===== config.mk =====
export PLATFORM = ihp-sg13g2
export DESIGN_NAME = branch_resolve_unit_flat
export DESIGN_NICKNAME = d
export VERILOG_FILES = /design/src/rtl/branch_resolve_unit_if.sv /design/src/rtl/branch_resolve_unit.sv /design/src/flat_wrapper.sv
export SDC_FILE = /design/constraint.sdc
export NUM_CORES = 1
export LEC_CHECK = 0
export ABC_AREA = 0
export BUFFER_PORTS_ARGS = -buffer_cell sg13g2_buf_4
export CAP_MARGIN = 20
export CORE_MARGIN = 22
export CORE_UTILIZATION = 33
export CTS_BUF_LIST = sg13g2_buf_8
export DETAILED_ROUTE_END_ITERATION = 12
export PLACE_DENSITY = 0.56
export SLEW_MARGIN = 20
export SYNTH_ARGS = -nofsm -noshare
export SYNTH_HDL_FRONTEND = slang
export SYNTH_SLANG_ARGS = --single-unit

===== constraint.sdc =====
create_clock -name clk -period 1.3 [get_ports clk]
set_input_delay 0.065 -clock clk [delete_from_list [all_inputs] [get_ports clk]]
set_output_delay 0.065 -clock clk [all_outputs]
set_load 0.01 [all_outputs]

===== src/rtl/branch_resolve_unit_if.sv =====
// Bus between the decode/MEM stages and the branch resolve unit.
//   master: decode push (branch_decode_sig, prediction, pred_target, pc_fallthrough)
//           and MEM resolve (branch_mem_sig, actual_branch_decision)
//   slave : redirect (mispredict, redirect_pc, flush), FIFO status and error flags,
//           performance counters (branch_cnt, mispredict_cnt)
interface branch_resolve_unit_if #(
    parameter int CNT_W = 16
);
    logic             branch_decode_sig;
    logic             prediction;
    logic [31:0]      pred_target;
    logic [31:0]      pc_fallthrough;
    logic             branch_mem_sig;
    logic             actual_branch_decision;
    logic             mispredict;
    logic [31:0]      redirect_pc;
    logic             flush;
    logic             fifo_full;
    logic             fifo_empty;
    logic             overflow_err;
    logic             underflow_err;
    logic [CNT_W-1:0] branch_cnt;
    logic [CNT_W-1:0] mispredict_cnt;

    modport master (
        output branch_decode_sig, prediction, pred_target, pc_fallthrough,
               branch_mem_sig, actual_branch_decision,
        input  mispredict, redirect_pc, flush, fifo_full, fifo_empty,
               overflow_err, underflow_err, branch_cnt, mispredict_cnt
    );

    modport slave (
        input  branch_decode_sig, prediction, pred_target, pc_fallthrough,
               branch_mem_sig, actual_branch_decision,
        output mispredict, redirect_pc, flush, fifo_full, fifo_empty,
               overflow_err, underflow_err, branch_cnt, mispredict_cnt
    );
endinterface


===== src/rtl/branch_resolve_unit.sv =====
// Branch resolve unit. Queues each decode-stage prediction in an in-order FIFO and
// checks it against the real outcome when the branch reaches MEM. A mispredict
// produces a one-cycle redirect pulse, a FLUSH_CYC-cycle flush, and empties the FIFO.
// Ports:
//   clk   - core clock
//   rst_n - synchronous active-low reset
//   bus   - branch_resolve_unit_if.slave (push/resolve inputs, redirect/status outputs)
module branch_resolve_unit #(
    parameter int DEPTH     = 4,
    parameter int FLUSH_CYC = 2,
    parameter int CNT_W     = 16
) (
    input logic                  clk,
    input logic                  rst_n,
    branch_resolve_unit_if.slave bus
);
    localparam int AW = $clog2(DEPTH);
    localparam int FW = (FLUSH_CYC > 1) ? $clog2(FLUSH_CYC) : 1;

    typedef struct packed {
        logic        pred;
        logic [31:0] tgt;
        logic [31:0] ft;
    } entry_t;

    typedef enum logic {RUN, FLUSH} state_t;

    entry_t           mem [DEPTH];
    logic [AW-1:0]    wr_ptr, rd_ptr;
    logic [AW:0]      count;
    state_t           state;
    logic [FW-1:0]    flush_cnt;
    logic [CNT_W-1:0] branch_cnt_q, mis_cnt_q;

    logic   full, empty, run, do_pop, do_push, mis;
    entry_t head;

    assign full  = (count == (AW+1)'(DEPTH));
    assign empty = (count == '0);
    assign run   = (state == RUN);
    assign head  = mem[rd_ptr];

    assign do_pop  = bus.branch_mem_sig && run && !empty;
    // A pop in the same cycle frees a slot, so a push at full is still accepted.
    assign do_push = bus.branch_decode_sig && run && (!full || do_pop);
    assign mis     = do_pop && (head.pred != bus.actual_branch_decision);

    assign bus.fifo_full      = full;
    assign bus.fifo_empty     = empty;
    assign bus.branch_cnt     = branch_cnt_q;
    assign bus.mispredict_cnt = mis_cnt_q;

    // Storage needs no reset: count/pointers define what is valid.
    always_ff @(posedge clk) begin
        if (do_push)
            mem[wr_ptr] <= '{pred: bus.prediction, tgt: bus.pred_target, ft: bus.pc_fallthrough};
    end

    always_ff @(posedge clk) begin
        if (!rst_n) begin
            wr_ptr            <= '0;
            rd_ptr            <= '0;
            count             <= '0;
            state             <= RUN;
            flush_cnt         <= '0;
            bus.mispredict    <= 1'b0;
            bus.redirect_pc   <= '0;
            bus.flush         <= 1'b0;
            bus.overflow_err  <= 1'b0;
            bus.underflow_err <= 1'b0;
            branch_cnt_q      <= '0;
            mis_cnt_q         <= '0;
        end else begin
            bus.mispredict <= mis;
            case (state)
                RUN: begin
                    if (bus.branch_decode_sig && full && !do_pop)
                        bus.overflow_err <= 1'b1;
                    if (bus.branch_mem_sig && empty)
                        bus.underflow_err <= 1'b1;

                    if (do_pop) begin
                        if (branch_cnt_q != '1) branch_cnt_q <= branch_cnt_q + 1'b1;
                        if (mis && mis_cnt_q != '1) mis_cnt_q <= mis_cnt_q + 1'b1;
                    end

                    if (mis) begin
                        // Everything younger is wrong-path, including a same-cycle push.
                        bus.redirect_pc <= bus.actual_branch_decision ? head.tgt : head.ft;
                        wr_ptr          <= '0;
                        rd_ptr          <= '0;
                        count           <= '0;
                        state           <= FLUSH;
                        flush_cnt       <= FW'(FLUSH_CYC - 1);
                        bus.flush       <= 1'b1;
                    end else begin
                        if (do_push) wr_ptr <= wr_ptr + 1'b1;
                        if (do_pop)  rd_ptr <= rd_ptr + 1'b1;
                        count <= count + (AW+1)'(do_push) - (AW+1)'(do_pop);
                    end
                end
                FLUSH: begin
                    if (flush_cnt == '0) begin
                        state     <= RUN;
                        bus.flush <= 1'b0;
                    end else begin
                        flush_cnt <= flush_cnt - 1'b1;
                    end
                end
                default: state <= RUN;
            endcase
        end
    end
endmodule


===== src/flat_wrapper.sv =====
// flat-port wrapper written by rule: the top's interface ports become plain ports
module branch_resolve_unit_flat 
#(
    parameter int DEPTH     = 4,
    parameter int FLUSH_CYC = 2,
    parameter int CNT_W     = 16
)
  (clk, rst_n, bus_branch_decode_sig, bus_prediction, bus_pred_target, bus_pc_fallthrough, bus_branch_mem_sig, bus_actual_branch_decision, bus_mispredict, bus_redirect_pc, bus_flush, bus_fifo_full, bus_fifo_empty, bus_overflow_err, bus_underflow_err, bus_branch_cnt, bus_mispredict_cnt);
  branch_resolve_unit_if #(.CNT_W(CNT_W)) bus_i ();
  input logic clk;
  input logic rst_n;
  input wire logic [$bits(bus_i.branch_decode_sig)-1:0] bus_branch_decode_sig;
  input wire logic [$bits(bus_i.prediction)-1:0] bus_prediction;
  input wire logic [$bits(bus_i.pred_target)-1:0] bus_pred_target;
  input wire logic [$bits(bus_i.pc_fallthrough)-1:0] bus_pc_fallthrough;
  input wire logic [$bits(bus_i.branch_mem_sig)-1:0] bus_branch_mem_sig;
  input wire logic [$bits(bus_i.actual_branch_decision)-1:0] bus_actual_branch_decision;
  output wire logic [$bits(bus_i.mispredict)-1:0] bus_mispredict;
  output wire logic [$bits(bus_i.redirect_pc)-1:0] bus_redirect_pc;
  output wire logic [$bits(bus_i.flush)-1:0] bus_flush;
  output wire logic [$bits(bus_i.fifo_full)-1:0] bus_fifo_full;
  output wire logic [$bits(bus_i.fifo_empty)-1:0] bus_fifo_empty;
  output wire logic [$bits(bus_i.overflow_err)-1:0] bus_overflow_err;
  output wire logic [$bits(bus_i.underflow_err)-1:0] bus_underflow_err;
  output wire logic [$bits(bus_i.branch_cnt)-1:0] bus_branch_cnt;
  output wire logic [$bits(bus_i.mispredict_cnt)-1:0] bus_mispredict_cnt;
  assign bus_i.branch_decode_sig = bus_branch_decode_sig;
  assign bus_i.prediction = bus_prediction;
  assign bus_i.pred_target = bus_pred_target;
  assign bus_i.pc_fallthrough = bus_pc_fallthrough;
  assign bus_i.branch_mem_sig = bus_branch_mem_sig;
  assign bus_i.actual_branch_decision = bus_actual_branch_decision;
  assign bus_mispredict = bus_i.mispredict;
  assign bus_redirect_pc = bus_i.redirect_pc;
  assign bus_flush = bus_i.flush;
  assign bus_fifo_full = bus_i.fifo_full;
  assign bus_fifo_empty = bus_i.fifo_empty;
  assign bus_overflow_err = bus_i.overflow_err;
  assign bus_underflow_err = bus_i.underflow_err;
  assign bus_branch_cnt = bus_i.branch_cnt;
  assign bus_mispredict_cnt = bus_i.mispredict_cnt;
  branch_resolve_unit #(.DEPTH(DEPTH), .FLUSH_CYC(FLUSH_CYC), .CNT_W(CNT_W)) u_core (.clk(clk), .rst_n(rst_n), .bus(bus_i));
endmodule

# Yosys cells after proc, flatten, opt, wreduce, memory -nomap -nowiden
# Memories as Yosys holds them, arrays and structs flattened. A register that Yosys moved wholly into a read port is not among the register bits.
# Cells that the tools add are included.
# totals
regBits	77
latchBits	0
ram_bits	260
rom_bits	0
output_inout_bits	70
word_cells	69
n_memories	1
# mem_list
memory	words	word_bits	rd	rd_clocked_by_memory_dff	write_ports	line_no	text
u_core.mem	4	65	1	1	1	branch_resolve_unit.sv:28	entry_t mem [DEPTH];
# classes
addsub	7
mul	0
div	0
magnitude_cmp	0
n_eq_ne	6
shift	0
muxes	18
n_bitwise	1
reduce_logical	24
# ops
operator	n
adder 16 x 1 -> 16 bit (second input constant)	2
2-to-1 mux 32 bit	1
inequality test 16 bit (second input constant)	2
2-to-1 mux 2 bit	6
AND reduction 2 bit	6
logical AND 1 bit	9
2-to-1 mux 1 bit	7
one-hot mux 1 bit (2 select lines)	3
AND reduction 3 bit	2
adder 2 x 1 -> 2 bit (second input constant)	2
inequality test 2 bit (second input constant)	2
nonzero test 2 bit	2
adder 3 x 1 -> 3 bit	1
== test 3 bit (second input constant)	1
logical NOT 1 bit	3
logical NOT 3 bit	1
2-to-1 mux 3 bit	1
subtractor 3 x 1 -> 3 bit	1
logical OR 1 bit	1
inequality test 1 bit	1
inverter 1 bit	1
subtractor 1 bit (second input constant)	1

# Logic depth before layout (Yosys ltp)
# Gate-level depths: netlist of the first run.
# logic_depth
depth_word	8
ltp_mapped	10

# Worst setup path after synthesis of the first run
# Ideal clock, no wire load.
# synth_path
path_kind	reg2reg
startpoint	reg (tool-made name)
endpoint	reg u_core.mis_cnt_q[2], in the netlist u_core.bus.mispredict_cnt[2]
setup_time_ns	0.122
arrival_ns	1.156
required_time_ns	1.178
slack_ns	0.022
path_stages_with_launch	8
path_cell_list	dfrbpq_1 mux4_1 xnor2_1 nand2b_1 buf_4 buf_16 nor3_1 mux2_1
# synth_rtl
element	line_no	text
end signal: assignment	branch_resolve_unit.sv:84	if (mis && mis_cnt_q != '1) mis_cnt_q <= mis_cnt_q + 1'b1;
end: declaration	branch_resolve_unit.sv:33	logic [CNT_W-1:0] branch_cnt_q, mis_cnt_q;

==> results.ini, run 1 <==
[global_route]
grt-ovfl-total = 0
antenna_found_initial = 0
grt_busiest_layer = Metal2
metal4_usage = 0
grt_use_metal3 = 0.110
grt_pass1_wl_um = 80900
grt_pass1_vias = 10915
grt_usage = 0.0624
grt_max_degree = 9
grtUsagemetal2 = 0.142

[critical_path]
crit_fanout = 5
cp_num_buf_inv = 2
critPathSlowestCell = mux4_1
crit_chain = mux4_1 > xnor2_1 > nand2b_2 > buf_8 > buf_1 > nor3_2 > mux2_1
cp-end-kind = register
cp.arrival_ns = 1.50
worstPathRequired_ns = 1.49
cpPeakStageDelay_ns = 0.22
crit_family = multiplexers
cp-start-kind = register
crit_type = register to register

[floorplanning]
tap_cells = 0
dieHeight_um = 337
rows = 77
ioPinCount = 140
fp.dieArea_um2 = 113000
initial_utilization = 0.332
die_x_um = 337
core_um2 = 85100

[clocking]
clock_sinks = 339
cts.clk_slew.worst_paths_ns = 0.03
cts_max_level = 3
cts_buffer_depth = 3
tritoncts = built
worstSkewPairLatency_ns = 0.31
clockRootBuffer = buf_8
cts_made_buffers = 52

[route]
wl_metal2_um = 27600
vias = 9755
wl_um = 54200
routed-wl-metal3_um = 26100
wl_metal4_um = 496
wl_per_cell_um = 29.9
dr.pass1.iters = 4
drc_errors = 0
drt_iter0_markers = 274
via_per_inst = 5.39
final_antenna_net_count = 0

[pwr]
swShare = 0.171
p_int_mw = 24.6
p_per_area_nw_per_um2 = 804
clock_power_share = 0.200
power_mw = 29.7
pwr-share-comb = 0.147
switching_power_mw = 5.07
seq_power_share = 0.653
irDropWorstVdd_mv = 14.7
p_leak_nw = 3280

[sta]
max_freq_mhz = 767
tightest_slew_ns = 0.309
finalSetupViolCount = 2
setup_ws_ns = -0.00344
relSlewSlack = 0.877
drv_slew = 0
fin_crit_sh = 1.00
drv_fanout = 0
hold_viol_final = 0
grt_setup_unrepaired = true
fin_worst_skew_ns = 0.0105
finalCriticalPeriod_ns = 1.30

[place]
port_buffers = 139
place_ws_ns = -0.124
gp_congestion = 0.501
dp_hpwl_um = 41300
post_dp_cell_area_um2 = 33600
place_inst = 1656

[synth]
syn_inst = 1090
ys.flop_type = dfrbpq_1
seq_area_frac_synth = 0.588
synthTopCellsByArea = dfrbpq_1, mux2_1, mux4_1
synth.distinct_cells = 39
yosysTopAreaCellShare = 0.588
yosys.area.top_type = dfrbpq_1
ys_ff_latch = 339
avgSynthCellArea_um2 = 25.9
synthTopCellsByCount = dfrbpq_1, mux2_1, nand3_1
yosysWarnings = 1
yosysMostFrequentCell = dfrbpq_1
syn_area_um2 = 28300

[layout]
n_antenna_cell = 0
design_area_um2 = 36900
syn_to_final_growth_pct = 30.6
finalNetCount = 1874
instances_no_fill = 1810
final_layout_size_suffix_gt1_frac = 0.175

[hold_path]
hp-class = input pin to register

[flow_run]
max-cap-violations = 0

[status]
violations = negative setup slack
status = finished with violations

## cell usage in the layout, fill, tap and decap left out, types with 3 or more instances in the layout
cell / count
dlygate4sd3_1: 67
or2_1: 3
or3_1: 5
mux4_1: 65
and4_1: 4
dfrbpq_1: 336
buf_2: 30
mux2_1: 301
nand2_1: 46
o21ai_1: 12
nand3b_1: 3
nor4_1: 5
buf_4: 156
and2_1: 10
xnor2_1: 16
buf_8: 99
nand3_1: 72
a21oi_1: 17
tiehi: 339
nor3_2: 5
inv_1: 19
dfrbpq_2: 3
buf_1: 105
nand4_1: 8
nor4_2: 7
buf_16: 6
nor3_1: 8
nor2_1: 39
## power by group through the flow
stage	clock, mW	combinational (mW)	sequential, mW
global route	6.45	4.74	19.6
CTS	6.09	4.29	19.4
floorplan	0	3.12	19.1
detailed placement	0	4.05	19.6
finish	5.93	4.35	19.4
global placement	0	3.99	19.5
## worst reg2reg max path: stages, from the launching register on
cell and delay, ns:
dfrbpq_2 0.20, mux4_1 0.22, xnor2_1 0.11, nand2b_2 0.18, buf_8 0.12, buf_1 0.07
nor3_2 0.10, mux2_1 0.17
## final timing paths
kind | from | endpoint | slack (ns) | cells after the start
worst max-delay path | register | u_core.bus.mispredict_cnt[6]$_SDFFE_PN0P_ | -0.003 | 7
worst min-delay path | bus_branch_decode_sig | u_core.count[0]$_SDFFE_PN0N_ | 0.05 | 4
worst max register to register | register | u_core.bus.mispredict_cnt[6]$_SDFFE_PN0P_ | -0.003 | 7
worst min register to register | u_core.bus.overflow_err$_SDFFE_PN0P_ | u_core.bus.overflow_err$_SDFFE_PN0P_ | 0.28 | 2
## repair_timing
| item | CTS | global route |
|---|---|---|
| resized for setup | 35 | 48 |
| endpoints found under the setup margin | 218 | 240 |
| hold buffers | 66 | 1 |
| pin swaps | 5 | 14 |
| endpoints found under the hold margin | 261 | 1 |
| setup buffers | 16 | 12 |
## final cells by class
class,count,area [µm²]
clock buffers,58,1370
clock inverters,2,10.9
fillers,4905,48200
inverters,18,99.8
multi-input cells,649,10700
flip-flops and latches,339,16600
tie cells,339,2460
repair buffers,405,5630
## stage by stage
stage	utilization	hold WS, ns	setup TNS (ns)
2_1_floorplan	-	0.194	0
3_3_place_gp	0.395	0.266	-3.33
3_5_place_dp	0.395	0.270	-5.31
4_1_cts	0.428	0.00196	-0.332
5_1_grt	0.434	0.0161	-4.99
6_report	0.434	0.0489	-0.00451
## registers in the layout, indices dropped and copies added (netlist names), named ones only
register / count
u_core.bus.branch_cnt: 16
u_core.state: 1
u_core.count: 3
u_core.bus.flush: 1
u_core.wr_ptr: 2
u_core.bus.mispredict: 1
u_core.rd_ptr: 2
u_core.bus.underflow_err: 1
u_core.bus.mispredict_cnt: 16
u_core.bus.redirect_pc: 32
u_core.bus.overflow_err: 1
u_core.mem: 260
u_core.flush_cnt: 1
## cells by family (layout without fill, tap and decap cells)
logic type,after synthesis,after routing,share of synthesized area
compound gates,33,33,0.0112
xor+xnor,18,18,0.00924
buf+inv,101,483,0.0362
mux,366,366,0.281
flops,339,339,0.588
simple gates,232,232,0.0747
other cells,1,339,0.000257
## metal layers
| layer | part of all wire | vias to the layer above |
|---|---|---|
| Metal3 | 0.48 | 62 |
| Metal5 | 0 | - |
| Metal4 | 0.0092 | 0 |
| Metal1 | - | 5409 |
| Metal2 | 0.51 | 4284 |
Note: power is estimated with default switching activity, not from simulation.
==> run 2: changes to the inputs <==
--- a/config.mk
+++ b/config.mk
@@ -6,13 +6,13 @@
 export NUM_CORES = 1
 export LEC_CHECK = 0
 export ABC_AREA = 0
-export BUFFER_PORTS_ARGS = -buffer_cell sg13g2_buf_4
+export BUFFER_PORTS_ARGS = -buffer_cell sg13g2_buf_2
 export CAP_MARGIN = 20
 export CORE_MARGIN = 22
 export CORE_UTILIZATION = 33
 export CTS_BUF_LIST = sg13g2_buf_8
 export DETAILED_ROUTE_END_ITERATION = 12
-export PLACE_DENSITY = 0.56
+export PLACE_DENSITY = 0.54
 export SLEW_MARGIN = 20
 export SYNTH_ARGS = -nofsm -noshare
 export SYNTH_HDL_FRONTEND = slang
==> constraint.sdc (replaced) <==
create_clock -name clk -period 1.7 [get_ports clk]
set_input_delay 0.085 -clock clk [delete_from_list [all_inputs] [get_ports clk]]
set_output_delay 0.085 -clock clk [all_outputs]
set_load 0.01 [all_outputs]
==> run 2 against run 1 <==
The flow now finishes without violations. Clock skew decreased by 0.0031 ns. Sequential share of layout area is 3.0 points higher. Non-clock buffer count down 75. Die area unchanged. Power down 25%. Sequential power is 24% lower. First-iteration DRC count is 8.8% higher. Critical path type unchanged. Critical endpoint is now u_core.bus.redirect_pc[21]$_SDFFE_PN0P_. Largest cell class unchanged. Largest power group unchanged. Highest routed layer is now Metal5.
==> results.ini, run 2 (same netlist as run 1, synthesis figures left out) <==
[layout]
reg.largest.list = u_core.mem (260), u_core.bus.redirect_pc (32)  ; unchanged
final_layout_size_suffix_gt1_frac = 0.137  ; was 0.175
multi_input_area_um2 = 10600  ; was 10700 µm²
largest_reg_flops = 260  ; unchanged
largest_register = u_core.mem  ; unchanged
fill_cells = 5051  ; was 4905
mostFrequentLayoutCells = dfrbpq_1, tiehi, mux2_1, buf_2, buf_1  ; was tiehi, dfrbpq_1, mux2_1, buf_4, buf_1
final-seq-area_um2 = 16600  ; about the same
finalNetCount = 1799  ; was 1874
syn_to_final_growth_pct = 22.2  ; was 30.6%
n_antenna_cell = 0  ; unchanged
instances_no_fill = 1735  ; was 1810

[pwr]
pwr-share-comb = 0.134  ; was 0.147
swShare = 0.171  ; about the same
clock_power_share = 0.204  ; was 0.200
irDropWorstVdd_mv = 6.85  ; was 14.7 mV
p_int_mw = 18.5  ; was 24.6 mW
p_per_area_nw_per_um2 = 647  ; was 804 nW/µm²
switching_power_mw = 3.83  ; was 5.07 mW
p_leak_nw = 3370  ; was 3280 nW
seq_power_share = 0.662  ; was 0.653
power_mw = 22.4  ; was 29.7 mW

[sta]
drv_fanout = 0  ; unchanged
grt_setup_unrepaired = false  ; was true
finalSetupViolCount = 0  ; was 2
hold_viol_final = 0  ; unchanged
tightest_slew_ns = 0.438  ; was 0.309 ns
relSlewSlack = 0.825  ; was 0.877
drv_slew = 0  ; unchanged
fin_crit_sh = 0.908  ; was 1.00
finalCriticalPeriod_ns = 1.54  ; was 1.30 ns
setup_ws_ns = 0.157  ; was -0.00344 ns
max_freq_mhz = 648  ; was 767 MHz
setup_tns_ns = 0  ; was -0.00451 ns
fin_worst_skew_ns = 0.00736  ; was 0.0105 ns

[floorplanning]
rows = 77  ; unchanged
core_um2 = 85100  ; unchanged
fp.dieArea_um2 = 113000  ; unchanged
initial_utilization = 0.332  ; unchanged
ioPinCount = 140  ; unchanged
dieHeight_um = 337  ; unchanged
tap_cells = 0  ; unchanged
die_x_um = 337  ; unchanged

[critical_path]
cp-end-kind = register  ; unchanged
worstPathRequired_ns = 1.89  ; was 1.49 ns
cp.arrival_ns = 1.73  ; was 1.50 ns
cp_common_cell = buf_1
critPathSlowestCell = buf_1  ; was mux4_1
crit_fanout = 8  ; was 5
crit_type = register to register  ; unchanged
cpPeakStageDelay_ns = 0.40  ; was 0.22 ns
crit_chain = buf_1 > buf_1 > mux4_1 > mux2_1 > nand3_1 > nand2_1  ; was mux4_1 > xnor2_1 > nand2b_2 > buf_8 > buf_1 > nor3_2 > mux2_1
cp-start-kind = register  ; unchanged

[global_route]
grt_usage = 0.0616  ; was 0.0624
grt_pass1_vias = 10855  ; was 10915
grt_max_degree = 9  ; unchanged
grt_pass1_wl_um = 80400  ; was 80900 µm
grt-ovfl-total = 0  ; unchanged
antenna_found_initial = 0  ; unchanged

[clocking]
tritoncts = built  ; unchanged
post_cts_resized = 0  ; was 35
clockRootBuffer = buf_8  ; unchanged
cts_buffer_depth = 3  ; unchanged
cts_max_level = 3  ; unchanged
clock_sinks = 339  ; unchanged
cts_made_buffers = 52  ; unchanged
cts.clk_slew.worst_paths_ns = 0.03  ; about the same
worstSkewPairLatency_ns = 0.31  ; about the same

[route]
final_antenna_net_count = 0  ; unchanged
wl_um = 53000  ; was 54200 µm
wl_per_cell_um = 30.6  ; was 29.9 µm
vias = 9580  ; was 9755
dr.pass1.iters = 4  ; unchanged
drt_iter0_markers = 298  ; was 274
drc_errors = 0  ; unchanged
via_per_inst = 5.52  ; was 5.39

[place]
place_ws_ns = 0.132  ; was -0.124 ns
place_inst = 1610  ; was 1656
dp_hpwl_um = 40200  ; was 41300 µm
gp_congestion = 0.504  ; was 0.501
port_buffers = 139  ; unchanged

[status]
status = finished, final reports clean  ; was finished with violations

[hold_path]
hp-class = input pin to register  ; unchanged
hp-start = rst_n  ; was bus_branch_decode_sig

[flow_run]
max-cap-violations = 0  ; unchanged

## run 2: cell count changes in the layout (fill, tap and decap cells not counted), moves of 2 or more
cell           delta
buf_1            -10
buf_16            -6
buf_2           +131
buf_4           -151
buf_8            -37
dfrbpq_1          +3
dfrbpq_2          -3
dlygate4sd3_1     -2
nor3_1            +3
nor3_2            -3
nor4_1            +5
nor4_2            -5
## run 2: layer usage
metal | global-route usage | vias to the layer above | wire (µm)
Metal5 | 0 | - | 29
Metal4 | 0 | 6 | 242
Metal3 | 0.110 | 44 | 26100
Metal2 | 0.139 | 4278 | 26600
Metal1 | - | 5252 | -
## run 2: worst paths after layout
path | to | slack, ns | depth (start not counted)
hold / removal | u_core.bus.redirect_pc[3]$_SDFFE_PN0P_ | 0.03 | 3
setup reg to reg | u_core.bus.redirect_pc[21]$_SDFFE_PN0P_ | 0.16 | 6
hold reg to reg | u_core.bus.overflow_err$_SDFFE_PN0P_ | 0.29 | 2
setup / recovery | u_core.bus.redirect_pc[21]$_SDFFE_PN0P_ | 0.16 | 6
## run 2: what timing repair did
action,4_1_cts,5_1_grt
hold buffers,65,0
hold endpoints to repair,259,0
setup buffers,0,0
## run 2: worst max-delay path, delay by kind of cell (launching register included)
kind / cells / cell delay [ns]
muxes: 2 / 0.48
DFF: 1 / 0.22
and+or+nand+nor: 2 / 0.10
buffers and inverters: 2 / 0.63
## run 2: through the flow
step | area (µm²) | hold WS (ns) | util
floorplan | 30700 | 0.214 | -
global route | 34500 | 0.00622 | 0.406
CTS | 34500 | 0.00799 | 0.406
finish | 34500 | 0.0277 | 0.406
global placement | 32100 | 0.279 | 0.377
detailed placement | 32100 | 0.276 | 0.377
## run 2: final cells by class
| type | count | share of cell area |
|---|---|---|
| Clock buffer | 58 | 0.0396 |
| Clock inverter | 2 | 0.000315 |
| Inverter | 18 | 0.00289 |
| Multi-Input combinational cell | 649 | 0.308 |
| Sequential cell | 339 | 0.481 |
| Tie cell | 339 | 0.0712 |
| Timing Repair Buffer | 330 | 0.0978 |
## run 2: power by group through the flow
| stage | clock network, mW | logic (mW) | registers [mW] |
|---|---|---|---|
| after floorplan | 0 | 2.38 | 14.6 |
| after global placement | 0 | 2.89 | 14.9 |
| after detailed placement | 0 | 2.92 | 15.0 |
| after CTS | 4.67 | 3.05 | 14.8 |
| after global routing | 4.95 | 3.32 | 15.0 |
| final | 4.56 | 3.00 | 14.8 |
==> run 3: changes to the inputs <==
--- a/config.mk
+++ b/config.mk
@@ -12,7 +12,6 @@
 export CORE_UTILIZATION = 33
 export CTS_BUF_LIST = sg13g2_buf_8
 export DETAILED_ROUTE_END_ITERATION = 12
-export PLACE_DENSITY = 0.54
 export SLEW_MARGIN = 20
 export SYNTH_ARGS = -nofsm -noshare
 export SYNTH_HDL_FRONTEND = slang
==> run 3 against run 2 <==
Clock skew rose by 0.0040 ns. Hold slack better by 0.058 ns. Critical path depth up 1. Utilization about the same. First-iteration DRC count up 0.67%. Cell count fell by 0.29%. Maximum frequency down 0.19%. Sequential power hardly changed. Critical endpoint is now u_core.bus.redirect_pc[29]$_SDFFE_PN0P_. Largest cell class unchanged. Largest power group unchanged. Highest routed layer unchanged.
==> results.ini, run 3 (same netlist as run 1, synthesis figures left out) <==
[global_route]
grt_usage = 0.0613  ; was 0.0616
grt_pass1_wl_um = 80400  ; about the same
grt_max_degree = 9  ; unchanged
grt-ovfl-total = 0  ; unchanged
antenna_found_initial = 0  ; unchanged
grt_pass1_vias = 10742  ; was 10855

[sta]
max_freq_mhz = 647  ; was 648 MHz
fin_crit_sh = 0.910  ; was 0.908
drv_slew = 0  ; unchanged
drv_fanout = 0  ; unchanged
setup_ws_ns = 0.154  ; was 0.157 ns
setup_tns_ns = 0  ; unchanged
tightest_slew_ns = 0.425  ; was 0.438 ns
finalCriticalPeriod_ns = 1.55  ; was 1.54 ns
whs_ns = 0.0857  ; was 0.0277 ns
hold_viol_final = 0  ; unchanged
finalSetupViolCount = 0  ; unchanged
fin_worst_skew_ns = 0.0114  ; was 0.00736 ns
relSlewSlack = 0.830  ; was 0.825
grt_setup_unrepaired = false  ; unchanged

[pwr]
swShare = 0.172  ; was 0.171
seq_power_share = 0.662  ; about the same
p_int_mw = 18.5  ; about the same
p_per_area_nw_per_um2 = 649  ; was 647 nW/µm²
p_leak_nw = 3370  ; about the same
clock_power_share = 0.203  ; was 0.204
power_mw = 22.4  ; about the same
irDropWorstVdd_mv = 7.01  ; was 6.85 mV
pwr-share-comb = 0.134  ; about the same
switching_power_mw = 3.86  ; was 3.83 mW

[floorplanning]
core_um2 = 85100  ; unchanged
dieHeight_um = 337  ; unchanged
tap_cells = 0  ; unchanged
ioPinCount = 140  ; unchanged
initial_utilization = 0.332  ; unchanged
die_x_um = 337  ; unchanged
fp.dieArea_um2 = 113000  ; unchanged
rows = 77  ; unchanged

[route]
wl_per_cell_um = 30.8  ; was 30.6 µm
vias = 9708  ; was 9580
via_per_inst = 5.61  ; was 5.52
drt_iter0_markers = 300  ; was 298
final_antenna_net_count = 0  ; unchanged
drc_errors = 0  ; unchanged
dr.pass1.iters = 4  ; unchanged
wl_um = 53300  ; was 53000 µm

[critical_path]
worstPathRequired_ns = 1.89  ; about the same
crit_type = register to register  ; unchanged
cp.arrival_ns = 1.74  ; was 1.73 ns
cp-end-kind = register  ; unchanged
cp-start-kind = register  ; unchanged
crit_fanout = 8  ; unchanged

[layout]
finalNetCount = 1794  ; was 1799
largest_reg_flops = 260  ; unchanged
mostFrequentLayoutCells = dfrbpq_1, tiehi, mux2_1, buf_2, buf_1  ; unchanged
final_util = 0.406  ; about the same
reg.largest.list = u_core.mem (260), u_core.bus.redirect_pc (32)  ; unchanged
instances_no_fill = 1730  ; was 1735
largest_register = u_core.mem  ; unchanged
syn_to_final_growth_pct = 22.1  ; was 22.2%
n_antenna_cell = 0  ; unchanged
final_layout_size_suffix_gt1_frac = 0.136  ; was 0.137
design_area_um2 = 34500  ; about the same
fill_cells = 5064  ; was 5051

[place]
post_dp_cell_area_um2 = 32100  ; about the same
dp_hpwl_um = 41000  ; was 40200 µm
place_ws_ns = 0.157  ; was 0.132 ns
place_inst = 1605  ; was 1610
port_buffers = 139  ; unchanged
gp_congestion = 0.496  ; was 0.504

[clocking]
postCtsSetupBuffers = 0  ; unchanged
cts_max_level = 3  ; unchanged
worstSkewPairLatency_ns = 0.31  ; about the same
cts_made_buffers = 52  ; unchanged
clockRootBuffer = buf_8  ; unchanged
cts_buffer_depth = 3  ; unchanged
clock_sinks = 339  ; unchanged
cts.clk_slew.worst_paths_ns = 0.03  ; about the same
tritoncts = built  ; unchanged

[hold_path]
hp-class = input pin to register  ; unchanged

[flow_run]
max-cap-violations = 0  ; unchanged

[status]
status = finished, final reports clean  ; unchanged

## run 3: changes by cell type in the layout (fill, tap and decap cells not counted), sizes merged
cell,previous run,this run
buf,323,318
## run 3: area by class of cell
type	count	area [µm²]	share of cell area
clock inverters	2	10.9	0.000315
multi-input cells	649	10600	0.308
inverters	18	99.8	0.00289
repair buffers	325	3340	0.0967
clock buffers	58	1370	0.0396
flip-flops and latches	339	16600	0.481
tie cells	339	2460	0.0713
## run 3: final timing paths
check	start	end	slack, ns	depth (start not counted)
setup / recovery	register	u_core.bus.redirect_pc[29]$_SDFFE_PN0P_	0.15	7
hold / removal	rst_n	u_core.count[0]$_SDFFE_PN0N_	0.09	3
setup reg to reg	register	u_core.bus.redirect_pc[29]$_SDFFE_PN0P_	0.15	7
hold reg to reg	u_core.bus.redirect_pc[28]$_SDFFE_PN0P_	u_core.bus.redirect_pc[28]$_SDFFE_PN0P_	0.29	2
## run 3: timing repair
item                       CTS  global route
resized for setup            0             1
hold buffers                65             0
hold endpoints to repair   260             0
setup endpoints to repair    0             2
## run 3: critical path, stage by stage (launching register included)
cell      delay [ns]
dfrbpq_1        0.22
buf_8           0.11
buf_1           0.15
buf_1           0.39
mux4_1          0.32
mux2_1          0.13
nand3_1         0.05
nand2_1         0.05
## run 3: layer usage
metal	up-vias	wire length, µm	track usage
Metal5	-	21	0
Metal4	2	134	0
Metal2	4411	28100	0.143
Metal3	43	25000	0.106
Metal1	5252	-	-
## run 3: power by group through the flow
stage	registers [mW]	clock network [mW]	logic (mW)
2_1_floorplan	14.6	0	2.38
3_5_place_dp	15.0	0	2.91
5_1_grt	15.0	4.95	3.28
6_report	14.8	4.55	3.01
3_3_place_gp	14.9	0	2.86
4_1_cts	14.9	4.66	3.04
